## src/rtl/uart_rx_fifo.sv

```systemverilog
// uart_rx_fifo: UART receiver with mid-bit sampling, start-bit glitch rejection,
// framing/overrun detection and a first-word-fall-through receive FIFO drained
// through a valid (empty=0) / rd_en handshake.
// Optional feature: define UART_PARITY_EN to add one parity bit per frame,
// the PARITY_ODD parameter and the parity_err output.
module uart_rx_fifo #(
   parameter int BAUD_DIV  = 2604,
   parameter int DATA_BITS = 8,
   parameter int DEPTH     = 32
`ifdef UART_PARITY_EN
   ,
   parameter int PARITY_ODD = 0
`endif
) (
   input  logic                         Clk,
   input  logic                         Reset,
   input  logic                         RX,
   input  logic                         En,
   input  logic                         rd_en,
   output logic [DATA_BITS-1:0]         data_out,
   output logic                         empty,
   output logic                         full,
   output logic [$clog2(DEPTH+1)-1:0]   count,
   output logic                         frame_err,
   output logic                         overrun,
   output logic                         busy
`ifdef UART_PARITY_EN
   ,
   output logic                         parity_err
`endif
);

   localparam int CNT_W = $clog2(BAUD_DIV);
   localparam int IDX_W = $clog2(DATA_BITS);
   localparam int PTR_W = $clog2(DEPTH);
   localparam int OCC_W = $clog2(DEPTH + 1);

   // Start state samples half a bit in so every later sample lands mid-bit.
   localparam logic [CNT_W-1:0] HALF_TERM = CNT_W'(BAUD_DIV / 2 - 1);
   localparam logic [CNT_W-1:0] FULL_TERM = CNT_W'(BAUD_DIV - 1);
   localparam logic [IDX_W-1:0] LAST_IDX  = IDX_W'(DATA_BITS - 1);
   localparam logic [OCC_W-1:0] FULL_OCC  = OCC_W'(DEPTH);

   typedef enum logic [2:0] {
      S_IDLE,
      S_START,
      S_DATA,
`ifdef UART_PARITY_EN
      S_PARITY,
`endif
      S_STOP,
      S_BREAK
   } state_t;

   logic                 rx_meta, rx_s, rx_prev;
   logic                 rx_fall;
   state_t               state;
   logic [CNT_W-1:0]     cnt;
   logic [IDX_W-1:0]     bit_idx;
   logic [DATA_BITS-1:0] shift;
   logic                 push_req;
   logic [DATA_BITS-1:0] push_data;
   logic [DATA_BITS-1:0] mem [DEPTH];
   logic [PTR_W-1:0]     wr_ptr, rd_ptr;
   logic                 pop, do_push;
`ifdef UART_PARITY_EN
   logic                 par_bit;
   logic                 par_ok;

   assign par_ok = (((^shift) ^ par_bit) == (PARITY_ODD != 0));
`endif

   assign rx_fall = rx_prev & ~rx_s;

   // Two-flop synchroniser plus one history flop for falling-edge detection; idle-high preset.
   always_ff @(posedge Clk or posedge Reset) begin
      if (Reset) begin
         rx_meta <= 1'b1;
         rx_s    <= 1'b1;
         rx_prev <= 1'b1;
      end else begin
         // NOTE: sequential state uses non-blocking assignments so every flop samples pre-edge values.
         rx_meta <= RX;
         rx_s    <= rx_meta;
         rx_prev <= rx_s;
      end
   end

   // Receive FSM: bit timer, shift register, registered pulses and push request.
   always_ff @(posedge Clk or posedge Reset) begin
      if (Reset) begin
         state     <= S_IDLE;
         cnt       <= '0;
         bit_idx   <= '0;
         shift     <= '0;
         push_req  <= 1'b0;
         push_data <= '0;
         frame_err <= 1'b0;
         busy      <= 1'b0;
`ifdef UART_PARITY_EN
         par_bit    <= 1'b0;
         parity_err <= 1'b0;
`endif
      end else begin
         push_req  <= 1'b0;
         frame_err <= 1'b0;
`ifdef UART_PARITY_EN
         parity_err <= 1'b0;
`endif
         cnt <= cnt + CNT_W'(1);
         if (!En && state != S_IDLE) begin
            // Receiver disabled mid-frame: drop everything silently.
            state <= S_IDLE;
            busy  <= 1'b0;
            cnt   <= '0;
         end else begin
            case (state)
               S_IDLE: begin
                  cnt <= '0;
                  if (En && rx_fall) begin
                     state <= S_START;
                     busy  <= 1'b1;
                  end
               end
               S_START: begin
                  if (cnt == HALF_TERM) begin
                     cnt <= '0;
                     if (rx_s) begin
                        state <= S_IDLE;
                        busy  <= 1'b0;
                     end else begin
                        state   <= S_DATA;
                        bit_idx <= '0;
                     end
                  end
               end
               S_DATA: begin
                  if (cnt == FULL_TERM) begin
                     cnt            <= '0;
                     shift[bit_idx] <= rx_s;
                     if (bit_idx == LAST_IDX) begin
`ifdef UART_PARITY_EN
                        state <= S_PARITY;
`else
                        state <= S_STOP;
`endif
                     end else begin
                        bit_idx <= bit_idx + IDX_W'(1);
                     end
                  end
               end
`ifdef UART_PARITY_EN
               S_PARITY: begin
                  if (cnt == FULL_TERM) begin
                     cnt     <= '0;
                     par_bit <= rx_s;
                     state   <= S_STOP;
                  end
               end
`endif
               S_STOP: begin
                  if (cnt == FULL_TERM) begin
                     cnt <= '0;
                     if (rx_s) begin
                        state <= S_IDLE;
                        busy  <= 1'b0;
`ifdef UART_PARITY_EN
                        if (par_ok) begin
                           push_req  <= 1'b1;
                           push_data <= shift;
                        end else begin
                           parity_err <= 1'b1;
                        end
`else
                        push_req  <= 1'b1;
                        push_data <= shift;
`endif
                     end else begin
                        frame_err <= 1'b1;
                        state     <= S_BREAK;
                     end
                  end
               end
               S_BREAK: begin
                  cnt <= '0;
                  if (rx_s) begin
                     state <= S_IDLE;
                     busy  <= 1'b0;
                  end
               end
               default: begin
                  state <= S_IDLE;
                  busy  <= 1'b0;
                  cnt   <= '0;
               end
            endcase
         end
      end
   end

   assign empty    = (count == '0);
   assign full     = (count == FULL_OCC);
   assign pop      = rd_en & ~empty;
   assign do_push  = push_req & (~full | pop);
   assign data_out = empty ? '0 : mem[rd_ptr];

   // FIFO storage write port.
   always_ff @(posedge Clk) begin
      // NOTE: storage is not reset; occupancy is, and data_out is masked while empty.
      if (do_push) mem[wr_ptr] <= push_data;
   end

   // FIFO pointers, occupancy and overrun pulse.
   always_ff @(posedge Clk or posedge Reset) begin
      if (Reset) begin
         wr_ptr  <= '0;
         rd_ptr  <= '0;
         count   <= '0;
         overrun <= 1'b0;
      end else begin
         overrun <= push_req & full & ~pop;
         if (do_push) wr_ptr <= wr_ptr + PTR_W'(1);
         if (pop)     rd_ptr <= rd_ptr + PTR_W'(1);
         if (do_push && !pop)      count <= count + OCC_W'(1);
         else if (!do_push && pop) count <= count - OCC_W'(1);
      end
   end

endmodule

```

## config.mk

```make
export PLATFORM = ihp-sg13g2
export DESIGN_NAME = uart_rx_fifo
export DESIGN_NICKNAME = d
export VERILOG_FILES = /design/src/rtl/uart_rx_fifo.sv
export SDC_FILE = /design/constraint.sdc
export NUM_CORES = 1
export LEC_CHECK = 0
export ABC_AREA = 1
export BUFFER_PORTS_ARGS = -buffer_cell sg13g2_buf_2
export CAP_MARGIN = 10
export CORE_MARGIN = 20
export CORE_UTILIZATION = 30
export DETAILED_ROUTE_END_ITERATION = 12
export GPL_TIMING_DRIVEN = 1
export HOLD_SLACK_MARGIN = 0.08
export PLACE_DENSITY = 0.45
export SETUP_SLACK_MARGIN = 0.15
export SYNTH_ARGS = -nofsm -noshare
export SYNTH_HDL_FRONTEND = slang
export SYNTH_SLANG_ARGS = --single-unit
```

## constraint.sdc

```tcl
create_clock -name Clk -period 1.4 [get_ports Clk]
set_input_delay 0 -clock Clk [delete_from_list [all_inputs] [get_ports Clk]]
set_output_delay 0 -clock Clk [all_outputs]
set_load 0.02 [all_outputs]
```

# Yosys cells after proc, flatten, opt, wreduce, memory -nomap -nowiden
# Memories as Yosys holds them, arrays and structs flattened.
# Cells that the tools add are included.
dict set report word_totals {
  register_bits 57
  latch_bits 0
  mem_bits_rw 256
  rom_bits 0
  inputBits 5
  output_inout_bits 19
  word_cells 114
  memories 1
}
# name depth width read_ports rd_ports_with_merged_regs write_ports line
set memory_table {}
lappend memory_table {mem 32 8 1 0 1 63} ;# logic [DATA_BITS-1:0] mem [DEPTH];
dict set report classes {
  add_sub_neg 6
  mul 0
  div 0
  n_lt_le_gt_ge 2
  n_eq_ne 19
  shifts 0
  muxes 41
  bitwise_logic 11
  reduce_logical 19
}
# operator n
set ops {}
lappend ops {{$mux 12} 3}
lappend ops {{$mux 3} 12}
lappend ops {{$pmux 12 s2} 1}
lappend ops {{$ne 3x3->1 const B} 6}
lappend ops {{$mux 1} 16}
lappend ops {{$pmux 3 s5} 1}
lappend ops {{$add 12x1->12 const B} 1}
lappend ops {{$eq 12x11->1 const B} 1}
lappend ops {{$eq 12x12->1 const B} 1}
lappend ops {{$mux 6} 2}
lappend ops {{$reduce_and 6->1} 2}
lappend ops {{$add 5x1->5 const B} 2}
lappend ops {{$ne 2x2->1 const B} 5}
lappend ops {{$bwmux 8} 1}
lappend ops {{$mux 8} 1}
lappend ops {{$reduce_and 4->1} 2}
lappend ops {{$add 6x1->6 const B} 1}
lappend ops {{$eq 3x2->1 const B} 2}
lappend ops {{$eq 3x3->1 const B} 2}
lappend ops {{$eq 6x6->1 const B} 1}
lappend ops {{$logic_not 6->1} 1}
lappend ops {{$pmux 3 s2} 1}
lappend ops {{$sub 6x1->6 const B} 1}
lappend ops {{$and 1x1->1} 5}
lappend ops {{other kinds (16)} 27}

# Depth between registers and ports, before layout
# Gate-level depths: netlist of run 1.
dict set report depth {
  depth_word 9
  mapped_depth 14
}

# Worst setup path before layout of run 1
# No wires, ideal clock.
dict set report synth_path {
  path_kind {reg-to-reg}
  from {register count[4]}
  to {memory mem[31][0]}
  setup_ns 0.128
  arrival_time_ns 1.177
  setup_slack_ns 0.095
  stages_incl_launch_ff 12
  path_cell_list {dfrbpq_1 nand2b_2 nor3_2 nor2b_2 inv_4 nor2b_2 nand2_2 nor2_2 nand3_1 buf_4 buf_16 o21ai_1}
}
dict set report synth_via {
  elab_chain_len 7
  elab_cells_between_ends 9
  cone_classes {eq/ne: 1; mux: 2; bitwise: 5; reduce/logical: 1}
}
# item line
set synth_rtl {}
lappend synth_rtl {{start: declaration} 23} ;# output logic [$clog2(DEPTH+1)-1:0] count,
lappend synth_rtl {{start signal: assignment} 224} ;# if (do_push && !pop) count <= count + OCC_W'(1);
lappend synth_rtl {{start signal: assignment} 225} ;# else if (!do_push && pop) count <= count - OCC_W'(1);
lappend synth_rtl {{$logic_not 6->1} 201} ;# assign empty = (count == '0);
lappend synth_rtl {{$not 1->1} 203} ;# assign pop = rd_en & ~empty;
lappend synth_rtl {{$and 1x1->1} 203}
lappend synth_rtl {{$or 1x1->1 *} 204} ;# assign do_push = push_req & (~full | pop);
lappend synth_rtl {{$and 1x1->1 *} 204}
lappend synth_rtl {{$mux 1 *} 210} ;# if (do_push) mem[wr_ptr] <= push_data;
lappend synth_rtl {{$mux 1 (implied by the code) *} 210}
lappend synth_rtl {{end: declaration} 63}
# Every way passes the cells marked *; elsewhere a longest branch is shown, timed or not.

# Worst setup path in the final report of run 1
dict set report layout_path {
  from {register rd_ptr[0]}
  to {output port data_out[5]}
}
dict set report layout_via {
  elab_chain_len 2
}
# item line
set layout_rtl {}
lappend layout_rtl {{start: declaration} 64} ;# logic [PTR_W-1:0] wr_ptr, rd_ptr;
lappend layout_rtl {{start signal: assignment} 223} ;# if (pop) rd_ptr <= rd_ptr + PTR_W'(1);
lappend layout_rtl {{$mem_v2 32x8} -}
lappend layout_rtl {{$mux 8} 205} ;# assign data_out = empty ? '0 : mem[rd_ptr];
lappend layout_rtl {{end: declaration} 20} ;# output logic [DATA_BITS-1:0] data_out,
# Every way passes these cells.

==> results of run 1 <==
## through the flow
stage               cell area (sq um)  setup WS (ns)  total power, mW  instances
finish                          35630        -0.3299            27.92       2208
global route                    35630        -0.4931            29.12       2208
CTS                             33790        -0.3968            27.90       2154
detailed placement              30630        -0.3088            19.15       2061
global placement                30620        -0.1985            19.18       2060
floorplan                       28990         0.1538            15.95       1902
## cell usage after synthesis (all sizes together)
cell type	n	area, sq um
nor3	28	268.5
nor2	47	381.0
nand2b	122	1112
nor4	3	32.66
nor2b	7	70.76
a221oi	19	275.8
mux2	1	18.14
nand3	142	1288
a22oi	31	336.3
xnor2	11	159.7
nand3b	4	50.80
nand2	376	2903
a21oi	44	410.1
nand4	9	97.98
xor2	1	14.52
o21ai	291	2640
buf	116	1208
tiehi	1	7.258
dfrbpq	313	15330
and2	16	145.2
inv	65	377.4
## how the worst max path moves through the flow
stage	end	start	depth (start not counted)	slack (ns)
3_5_place_dp	data_out[0]	rd_ptr[1]$_DFFE_PP0P_	14	-0.31
5_1_grt	data_out[0]	rd_ptr[0]$_DFFE_PP0P_	11	-0.49
4_1_cts	data_out[0]	rd_ptr[0]$_DFFE_PP0P_	11	-0.40
3_3_place_gp	data_out[0]	rd_ptr[1]$_DFFE_PP0P_	11	-0.20
2_1_floorplan	mem[31][0]$_DFFE_PP_	count[3]$_DFFE_PP0P_	12	0.15
6_report	data_out[5]	rd_ptr[0]$_DFFE_PP0P_	13	-0.33
## flip-flops by register name, summed over array words and instances (netlist names)
signal / flops
bit_idx: 3
busy: 1
cnt: 12
count: 6
frame_err: 1
mem: 256
overrun: 1
push_data: 8
push_req: 1
rd_ptr: 5
rx_meta: 1
rx_prev: 1
rx_s: 1
shift: 8
state: 3
wr_ptr: 5
## power breakdown
group	internal (mW)	switching, mW
clock	5.20	2.75
combinational	3.33	3.98
sequential	12.5	0.192
total	21.0	6.93
## timing repair
item / CTS / global route
setup endpoints to repair: 164 / 286
endpoints found under the hold margin: 12 / 0
hold buffers: 4 / 0
setup buffers: 38 / 54
gates resized for setup: 84 / 253
pin swaps: 50 / 57
## critical path: cells and delay by family, from the launching register on
kind                   cells  cell delay [ns]
DFF                        1             0.24
and+or+nand+nor            5             0.42
AOI/OAI and AO/OA          1             0.18
buffers and inverters      7             0.61
## cell families after synthesis
logic type | count (synthesis) | synth area share, %
multiplexers | 1 | 0.06687
other | 1 | 0.02675
XOR/XNOR | 12 | 0.6420
AO/OA/AOI/OAI | 385 | 13.50
buffers and inverters | 181 | 5.845
AND/OR/NAND/NOR | 754 | 23.41
flip-flops | 313 | 56.52
## area by class of cell
class	count	area share, %
tie cells	256	5.215
multi-input cells	1152	29.77
repair buffers	371	14.30
clock inverters	1	0.01528
flip-flops and latches	313	43.13
inverters	65	1.207
clock buffers	50	6.366
## layer usage
| metal | part of all wire, % | global-route usage, % | vias up |
|---|---|---|---|
| Metal1 | - | - | 6685 |
| Metal2 | 53 | 15.84 | 5639 |
| Metal3 | 46 | 11.81 | 138 |
| Metal4 | 1.5 | 0.05812 | 2 |
| Metal5 | 0.0016 | 0 | - |
==> out/summary.md, run 1 <==
The flow ran to the end, but the final reports show violations. Synthesis inferred 313 register bits. In this run the most critical hold path is launched from rx_meta$_DFF_PP1_. In this run the core area contains 78 standard-cell rows. The cell area that synthesis handed to floorplanning was 0.02713 sq mm. For the required time at the worst-slack endpoint, the log shows 1.40 ns.

The path class of the lowest-slack min-delay path was flop to flop. The worst register-to-register path ends at mem[0][5]$_DFFE_PP_. For the warning count from the yosys run, the log shows 1.

First-pass GRT wire length: 91.71 mm. The checks that failed: negative setup slack. Static leakage power: 3518 nW. The tools report the source of the worst register-to-register timing path as count[4]$_DFFE_PP0P_.

The run gives 578.1 MHz as the highest clock rate. Startpoint kind of the worst setup timing path: a flop. The logs give 0 for the number of antenna violations at the first check in global routing and 28.27 mm for the routed length on Metal3. The path type of the worst setup path was flop to output pin.

The total power density per cell area was 783.5 mW/mm^2; the global-route congestion overflow total was 0. The length of routed wiring on Metal2 is 32.44 mm, and the horizontal extent of the die is 340.7 microns. In this run, CTS created clock tree buffers numbering 49. Subtracting the final worst setup slack from the clock period gives 1.730 ns. The run gives 425 as the detailed router's first-iteration violation count. After detailed routing, the average wire length per cell comes to 27.92 microns. Global routing usage summed across all routing layers: 6.834%.

On the worst path, the slowest cell contributes a delay of 0.24 ns. For this run, the post-layout net count is 2213. Buffer cell driving the clock tree root: buf_16. The core area was 0.08859 sq mm; the cell count of the worst hold path was 0. The data arrival time at the worst-slack endpoint came out at 1.73 ns. Input and output buffers added on the ports amount to 23. Summing all multi-input logic gate instances after layout gives 0.01061 sq mm. The die covers 0.1161 sq mm. The library cell used most frequently in the layout, excluding fill and tap cells, is dfrbpq_1. During I/O placement, the number of pins put on the boundary was 24. The H-tree generated during clock tree synthesis spans 3 levels.

The run gives -2.199 ns as the sum of negative setup slack. The worst hold path terminates at rx_s$_DFF_PP1_. The minimum setup slack in the final design is -0.3299 ns. The initial utilization of the core area, before any placement, comes to 30.63%. The synthesized netlist contains 33 unique library cells. The sequential cells in the finished layout cover a total of 0.01537 sq mm.

At the later pin of the worst-skew pair, clock insertion delay measures 0.28 ns. The logs give 0 for the number of pins with negative max-slew slack in the final report and 0 for the count of antenna-violating nets left after detailed routing. The number of violations of the max-capacitance limit was 0. The library cell appearing most often on the critical path is buf_8.

Dividing the synthesized area by the synthesized cell count gives 16.47 sq um. In the layout the commonest cells are 295 x dfrbpq_1, 291 x o21ai_1, 256 x nand2_1, 256 x tiehi, 152 x buf_1. Portion of the clock cycle consumed by the worst path in the final layout: 123.6%. Relative to the synthesized area, the layout overhead comes to 31.32%. Routed via count: 12460. The share of cells above drive strength 1 is 21.20%, and the count of filler cells inserted in the layout is 5557. The routed design has 61.64 mm of wire.

Clock-pin slew was measured on the worst setup and hold paths at 0.02 ns. In the detailed route, the total length drawn on Metal4 is 940 microns. The worst pin sits at a relative slew slack of 84.69%. The slowest stage of the critical path is the dfrbpq_2 cell. The final core utilization was 40.22%; the mean number of vias per cell was 5.645. The via count of the first global-routing pass is 12790, and the number of cells traversed by the worst register-to-register path is 11.

Setup repair after global routing could not meet its margin everywhere. The clock net in this run drives a total of 313 sinks. TritonCTS built the clock tree.

Traced cell by cell, the critical path runs through nand2_2, inv_4, buf_1, buf_8, buf_8, nand2_1, nand3_1, nand3_1, buf_4, and2_1, a221oi_1, buf_2, buf_8. Entering global routing, the biggest net connects 9 pins. The floorplan step set the die height to 340.7 microns. The repair_antennas step left the layout with diodes totalling 0. For the number of failing hold endpoints at the final stage, the log shows 0. The worst register-to-register path has a setup slack of 0.11 ns. For this run, the register share of the synthesized area comes to 56.52%. STA classifies the critical path endpoint as an output pin. The transition time at the pin with the least slew margin is 0.3840 ns, and the post-detailed-placement half-perimeter wirelength is 45.68 mm.

The tightest hold path in the finished design has a slack of 0.1912 ns. Remaining routing DRC violations: 0. The congestion estimate from routability-driven global placement came to 0.4660. Counting along the longest clock path gives a buffer depth of 3. The run gives 0.02055 V as the maximum ir drop on the vdd rail. For the final database, setup skew stands at 0.004511 ns. For this floorplan the total number of well-tap instances is 0. In this run the worst path has a maximum fanout of 6. Synthesis produced a netlist whose cell count is 1647.

The final number of setup-violating endpoints came out at 8. The tools report the number of optimization iterations in the first detailed-route pass as 4. The max-fanout violation count is 0.
Note: power is estimated with default switching activity, not from simulation.
==> run 2: changes to the inputs <==
- CORE_UTILIZATION: 30 -> 50
- PLACE_DENSITY: 0.45 -> 0.69
==> out/summary.md, run 2 (synthesis gave the netlist of run 1 again) <==
Startpoint kind of the worst setup timing path: a flop. The max-fanout violation count was 0. Leaving out fill and tap cells, the most frequent cell in the layout is dfrbpq_1.

The number of antenna violations at the first check in global routing was 0; the initial core utilization was 51.49%. The run gives -0.3796 ns as the minimum setup slack in the final design. By startpoint and endpoint, the worst setup path is classified as flop to output pin. The tools report the total instance count after detailed placement as 2040. The tools report the highest clock rate as 561.9 MHz. Path class of the lowest-slack min-delay path: input pin to flop. Setup violations remaining at the end of the flow were counted as 8. I/O pin count: 24. Data arrives at the worst endpoint at 1.78 ns. The H-tree was split into 3 levels.

Total number of clock tree sinks: 313. After floorplanning, the core was sized to cover 0.05269 sq mm. The number of pins with negative max-slew slack in the final report is 0, and the global routing usage summed across all routing layers is 9.820%. The number of failing hold endpoints at the final stage came out at 0. After detailed routing, the average wire length per cell comes to 26.11 microns. More flip-flops sit in one register than any other, and that register is mem. In this run the tightest slew margin relative to its limit is 85.43%. After detailed routing, the total wire length is 57.83 mm.

Measured along the y axis, the die boundary spans 273.0 microns. The final reports fail on negative setup slack. Once layout is complete, the cells apart from fillers number 2215. The routability congestion estimate came out at 0.5021.

The tool flagged a number of max-cap violations equal to 0. Wire segments on Metal4 add up to 2.437 mm in the final route. The pin count of the biggest net entering global routing came out at 9. The nature of the critical path endpoint is an output pin. The tools report the number of diodes added for antenna fixing as 0.

The final core utilization is 67.40%. After clock tree synthesis, the clock-pin slew on the worst setup and hold paths is 0.03 ns. Power spread over the standard cell area amounts to 757.0 mW/mm^2. For the final database, setup skew stands at 0.01029 ns. After layout, the minimum clock period comes to 1.780 ns. Clock tree synthesis inserted a total of 49 buffers. The length of routed wiring on Metal2 was 30.53 mm; the sum of negative setup slack was -2.483 ns.

For the routed via count, the log shows 12880. The die is 273.0 microns wide. In the routed layout, each cell is associated on average with a via count of 5.814. During tapcell insertion the tool placed 0 well taps.

The critical-path maximum fanout works out to 6. In the final layout, the registers with the most flip-flops are mem (256), cnt (12). In the layout the commonest cells are 294 x dfrbpq_1, 291 x o21ai_1, 256 x nand2_1, 256 x tiehi, 167 x buf_1. The share of cells above drive strength 1 is 21.17%. The tools report the global-route congestion overflow total as 0.

The detailed router's first-iteration violation count is 817. The tools report the buffer cell driving the clock tree root as buf_8. The die covers 0.07450 sq mm. The portion of the clock cycle consumed by the worst path in the final layout was 127.1%; the synthesis-to-layout area growth was 30.89%.

The first global-routing pass estimated 85.64 mm of wire. Summed over all nets, wire length on Metal3 after detailed routing comes to 24.86 mm. At the later pin of the worst-skew pair, clock insertion delay measures 0.31 ns.

The worst-case IR drop observed on VDD is 0.02243 V. Input and output buffers added on the ports amount to 23. For the number of cell rows, the log shows 60. The tools report the static leakage power as 1342 nW.

TritonCTS built the clock tree. In the routed design, unresolved DRC markers number 0. The flow ran to the end, but the final reports show violations. Before CTS, the worst setup slack after placement is -0.1636 ns.

The clock passes through at most 3 buffers. The via count of the first global-routing pass is 12570, and the transition time at the pin with the least slew margin is 0.3654 ns. The detail route stage leaves a number of antenna-violating nets equal to 0. The first detailed-routing pass ran for 5 iterations. After layout, the design draws a total of 26.88 mW.

Setup repair after global routing could not meet its margin everywhere. For the post-detailed-placement half-perimeter wirelength, the log shows 41.19 mm. The register with the most flip-flops in the layout has 256 of them. The tools report the required time at the worst-slack endpoint as 1.40 ns. For the final net count, the log shows 2220.
## run 2: layout make-up
cell class | count | area [sq um]
tie | 256 | 1858
sequential | 313 | 15370
timing repair buffer | 378 | 5133
inverter | 65 | 444.5
multi-input combinational | 1152 | 10630
clock buffer | 50 | 2072
fill | 2444 | 17180
clock inverter | 1 | 5.443
## run 2: metal layers
| layer | up-vias | track usage, % | part of all wire, % |
|---|---|---|---|
| Metal5 | - | 0 | 0.0086 |
| Metal4 | 2 | 0.4415 | 4.2 |
| Metal3 | 336 | 15.76 | 43 |
| Metal2 | 5872 | 23.94 | 53 |
| Metal1 | 6668 | - | - |
## run 2: path summary, 6_finish.rpt
path | slack, ns | start | end | depth (start not counted)
worst max-delay path | -0.38 | rd_ptr[0]$_DFFE_PP0P_ | data_out[5] | 9
worst min-delay path | 0.16 | RX | rx_meta$_DFF_PP1_ | 3
worst max register to register | 0.07 | count[4]$_DFFE_PP0P_ | mem[6][7]$_DFFE_PP_ | 11
worst min register to register | 0.19 | rx_meta$_DFF_PP1_ | rx_s$_DFF_PP1_ | 0
max in group asynchronous | 0.50 | Reset | cnt[3]$_DFF_PP0_ | 5
min in group asynchronous | 0.47 | Reset | wr_ptr[0]$_DFFE_PP0P_ | 3
## run 2: what timing repair did
| action | 4_1_cts | 5_1_grt |
|---|---|---|
| endpoints found under the setup margin | 214 | 282 |
| hold buffers | 4 | 0 |
| pin swaps | 42 | 73 |
| hold endpoints to repair | 13 | 0 |
| setup buffers | 47 | 73 |
| resized for setup | 134 | 266 |
## run 2: report_power, final
group | internal, mW | switching (mW)
Combinational | 2.98 | 3.93
Clock | 4.72 | 2.62
Sequential | 12.5 | 0.179
## run 2: critical path, cell delays in order, from the launching register on
cell and delay, ns:
dfrbpq_2 0.23, nor2_2 0.14, buf_8 0.12, buf_8 0.07, a221oi_1 0.08, o21ai_1 0.10, nand3b_1 0.24, a221oi_1 0.27
buf_2 0.15, buf_8 0.07
## run 2: metrics by stage
step                hold WS, ns  instance area (sq um)
finish                   0.1645                  35520
CTS                      0.1387                  33380
detailed placement       0.1113                  30060
global route             0.1392                  35520
floorplan               0.05084                  28990
global placement         0.1113                  30060
==> run 3: changes to the inputs <==
- PLACE_DENSITY: 0.69 -> 0.76
- TNS_END_PERCENT: unset -> 30
==> out/summary.md, run 3 (synthesis gave the netlist of run 1 again) <==
The number of pins with negative max-slew slack in the final report is 0, and the post-layout minimum cycle time is 1.727 ns. Combinational logic is responsible for 25.6% of the overall power. The first TritonRoute pass finished after 6 iterations.

The library cell used most frequently in the layout, excluding fill and tap cells, is dfrbpq_1. For the number of diodes added for antenna fixing, the log shows 0. Traced cell by cell, the critical path runs through nand2_2, buf_1, buf_1, buf_1, buf_1, buf_1, buf_1, buf_1, buf_1, buf_1, buf_1, buf_1, buf_1, buf_1, buf_2, nor2_2, nand2_2, buf_1, xnor2_1. The tree is rooted in a buf_8. In the final layout, flip-flops and latches occupy 0.01537 sq mm.

For the remaining routing DRC violations, the log shows 0. STA classifies the critical path endpoint as a flop. For the relative contribution of sequential cells to total power, the log shows 47.2%.

The number of violations of the max-capacitance limit is 0, and the data arrival time at the worst-slack endpoint is 1.91 ns. At the worst endpoint, the required time is 1.58 ns. After detailed routing, the wire length on Metal2 is 30.73 mm. In the final layout, the registers with the most flip-flops are mem (256), cnt (12). The analysis attributes to cell leakage a power of 1377 nW. Net switching is 25.12% of the power. The number of failing hold endpoints at the final stage is 0, and the max-fanout violation count is 0.

After floorplanning, the core was divided into 60 placement rows. The tools report the core area as 0.05269 sq mm. The logs give 27.2% for the part of the power in the clock network and -2.872 ns for the sum of negative setup slack.

Dividing the detail-routed via count by the number of cells gives 6.062. For this run, the post-layout net count is 2201. The checks that failed: negative setup slack. Setup repair after global routing could not meet its margin everywhere.

The minimum setup slack in the final design was -0.3272 ns; the critical-path maximum fanout was 5. Once placement finished, the instance area stood at 0.03007 sq mm. Tap cell count: 0. The floorplan die height came out at 273.0 microns. For this design the total switching power over the nets is 6.731 mW. The pin count of the biggest net entering global routing was 9.

The floorplan step set the die width to 273.0 microns. The number of clock buffers inserted by TritonCTS came out at 49. Across the VDD grid, the largest voltage drop is 0.02674 V.

For this design the ratio of total power to cell area is 762.8 mW/mm^2. The tools report the number of buffers on the longest clock path as 3. For the pin with the worst max-slew slack, the measured transition is 0.3641 ns. The run gives 0.008999 ns as the final setup skew. Full die area: 0.07450 sq mm.

For the total number of clock tree sinks, the log shows 313. The tools report the total number of H-tree levels as 3. The final critical path takes up 123.4% of the cycle.

The run gives 0.03513 sq mm as the post-route cell area. The number of buffer and inverter instances along the worst setup path is 15, and the detailed router's first-iteration violation count is 964. The path type of the worst setup path is flop to flop. The clock-pin slew on the worst setup and hold paths is 0.03 ns.

The number of antenna violations at the first check in global routing came out at 0. The global routing usage summed across all routing layers is 9.663%. TritonCTS built the clock tree.

By instance count, the cell type seen most on the critical path is buf_1. The share of cells above drive strength 1 was 21.13%; the final number of setup-violating endpoints was 12. The routed layout has 13310 vias.

The port buffer count came out at 23. Among all stages on the critical path, the largest delay is contributed by dfrbpq_2. The tools report the count of filler cells inserted in the layout as 2358. The average detailed-routed wire length per instance came out at 26.54 microns. The register with the most flip-flops in the layout has 256 of them. The initial core utilization was 51.49%. STA classifies the critical path startpoint as a flop. In this run the worst hold path is classified as input pin to flop.

At the placement stage, the worst setup path has a slack of -0.01802 ns. The later pin in the worst-skew pair is clocked with a latency of 0.31 ns. Measured against its own limit, the worst slew margin works out to 85.48%. Summing all multi-input logic gate instances after layout gives 0.01068 sq mm. Category of cells accounting for the largest share of critical-path delay: buffers and inverters. The logs give 24.50 mm for the routed length on Metal3 and 0 for the count of antenna-violating nets left after detailed routing.

Metal4 wire length: 3.034 mm. Routability-driven placement finished with a final weighted congestion of 0.4953. The largest single stage delay on the critical path is 0.24 ns. For this run, the top clock speed supported by timing is 579.0 MHz. The library cells used most frequently in the layout, excluding fill and tap cells, are 293 x dfrbpq_1, 291 x o21ai_1, 256 x tiehi.

The run finished, with violations left. The tools report the via count of the first global-routing pass as 12710. The largest register by flop count was mem. The final layout contains routed wiring with a total length of 58.29 mm. The internal power of the cells totals 20.07 mW. The I/O pin count is 24.

For this run the aggregate overflow at the end of global routing stands at 0. The wire-length estimate of the detail-placed layout is 40.72 mm. The first global-routing pass estimated 85.67 mm of wire. Synthesis-to-layout area growth: 29.49%.
## run 3: metrics by stage
| step | total power, mW | util (%) | std cells | hold WS [ns] |
|---|---|---|---|---|
| after floorplan | 15.95 | - | 1902 | 0.05084 |
| after global placement | 18.15 | 57.07 | 2040 | 0.1097 |
| after detailed placement | 18.25 | 57.07 | 2040 | 0.1116 |
| after CTS | 26.10 | 62.75 | 2152 | 0.1443 |
| after global routing | 27.66 | 66.68 | 2196 | 0.1528 |
| final | 26.80 | 66.68 | 2196 | 0.1661 |
## run 3: per-layer routing
layer   part of all wire [%]  vias to the layer above  track usage (%)
Metal1                     -                     6640                -
Metal2                    53                     6150            24.39
Metal3                    42                      520            15.04
Metal4                   5.2                        2           0.1801
Metal5                 0.041                        -                0
## run 3: power groups by stage
stage               registers (mW)  logic (mW)  clock network, mW
finish                        12.7        6.85               7.30
CTS                           12.6        6.15               7.31
detailed placement            12.7        5.54                  0
global route                  12.7        7.36               7.62
global placement              12.7        5.45                  0
floorplan                     12.7        3.26                  0
## run 3: cell type report
type	count	area share, %
sequential	313	43.75
multi-input combinational	1152	30.41
timing repair buffer	359	13.38
clock buffer	50	5.898
tie	256	5.288
inverter	65	1.265
clock inverter	1	0.01549
## run 3: repair_timing
item | in CTS | in global routing
setup buffers | 57 | 44
endpoints found under the setup margin | 205 | 275
pin swaps | 45 | 104
hold buffers | 4 | 0
gates resized for setup | 93 | 303
endpoints found under the hold margin | 10 | 0
## run 3: worst paths after layout
| path | start | cells after the start | endpoint | slack (ns) |
|---|---|---|---|---|
| setup / recovery | rd_ptr[0]$_DFFE_PP0P_ | 19 | rd_ptr[3]$_DFFE_PP0P_ | -0.33 |
| hold / removal | RX | 3 | rx_meta$_DFF_PP1_ | 0.17 |
| setup reg to reg | rd_ptr[0]$_DFFE_PP0P_ | 19 | rd_ptr[3]$_DFFE_PP0P_ | -0.33 |
| hold reg to reg | rx_meta$_DFF_PP1_ | 0 | rx_s$_DFF_PP1_ | 0.20 |
| max in group asynchronous | Reset | 5 | cnt[11]$_DFF_PP0_ | 0.52 |
| min in group asynchronous | Reset | 3 | bit_idx[0]$_DFFE_PP0P_ | 0.39 |
## run 3: worst min-delay path, delay by kind of cell
family	cells	cell delay [ns]
buffers and inverters	3	0.43
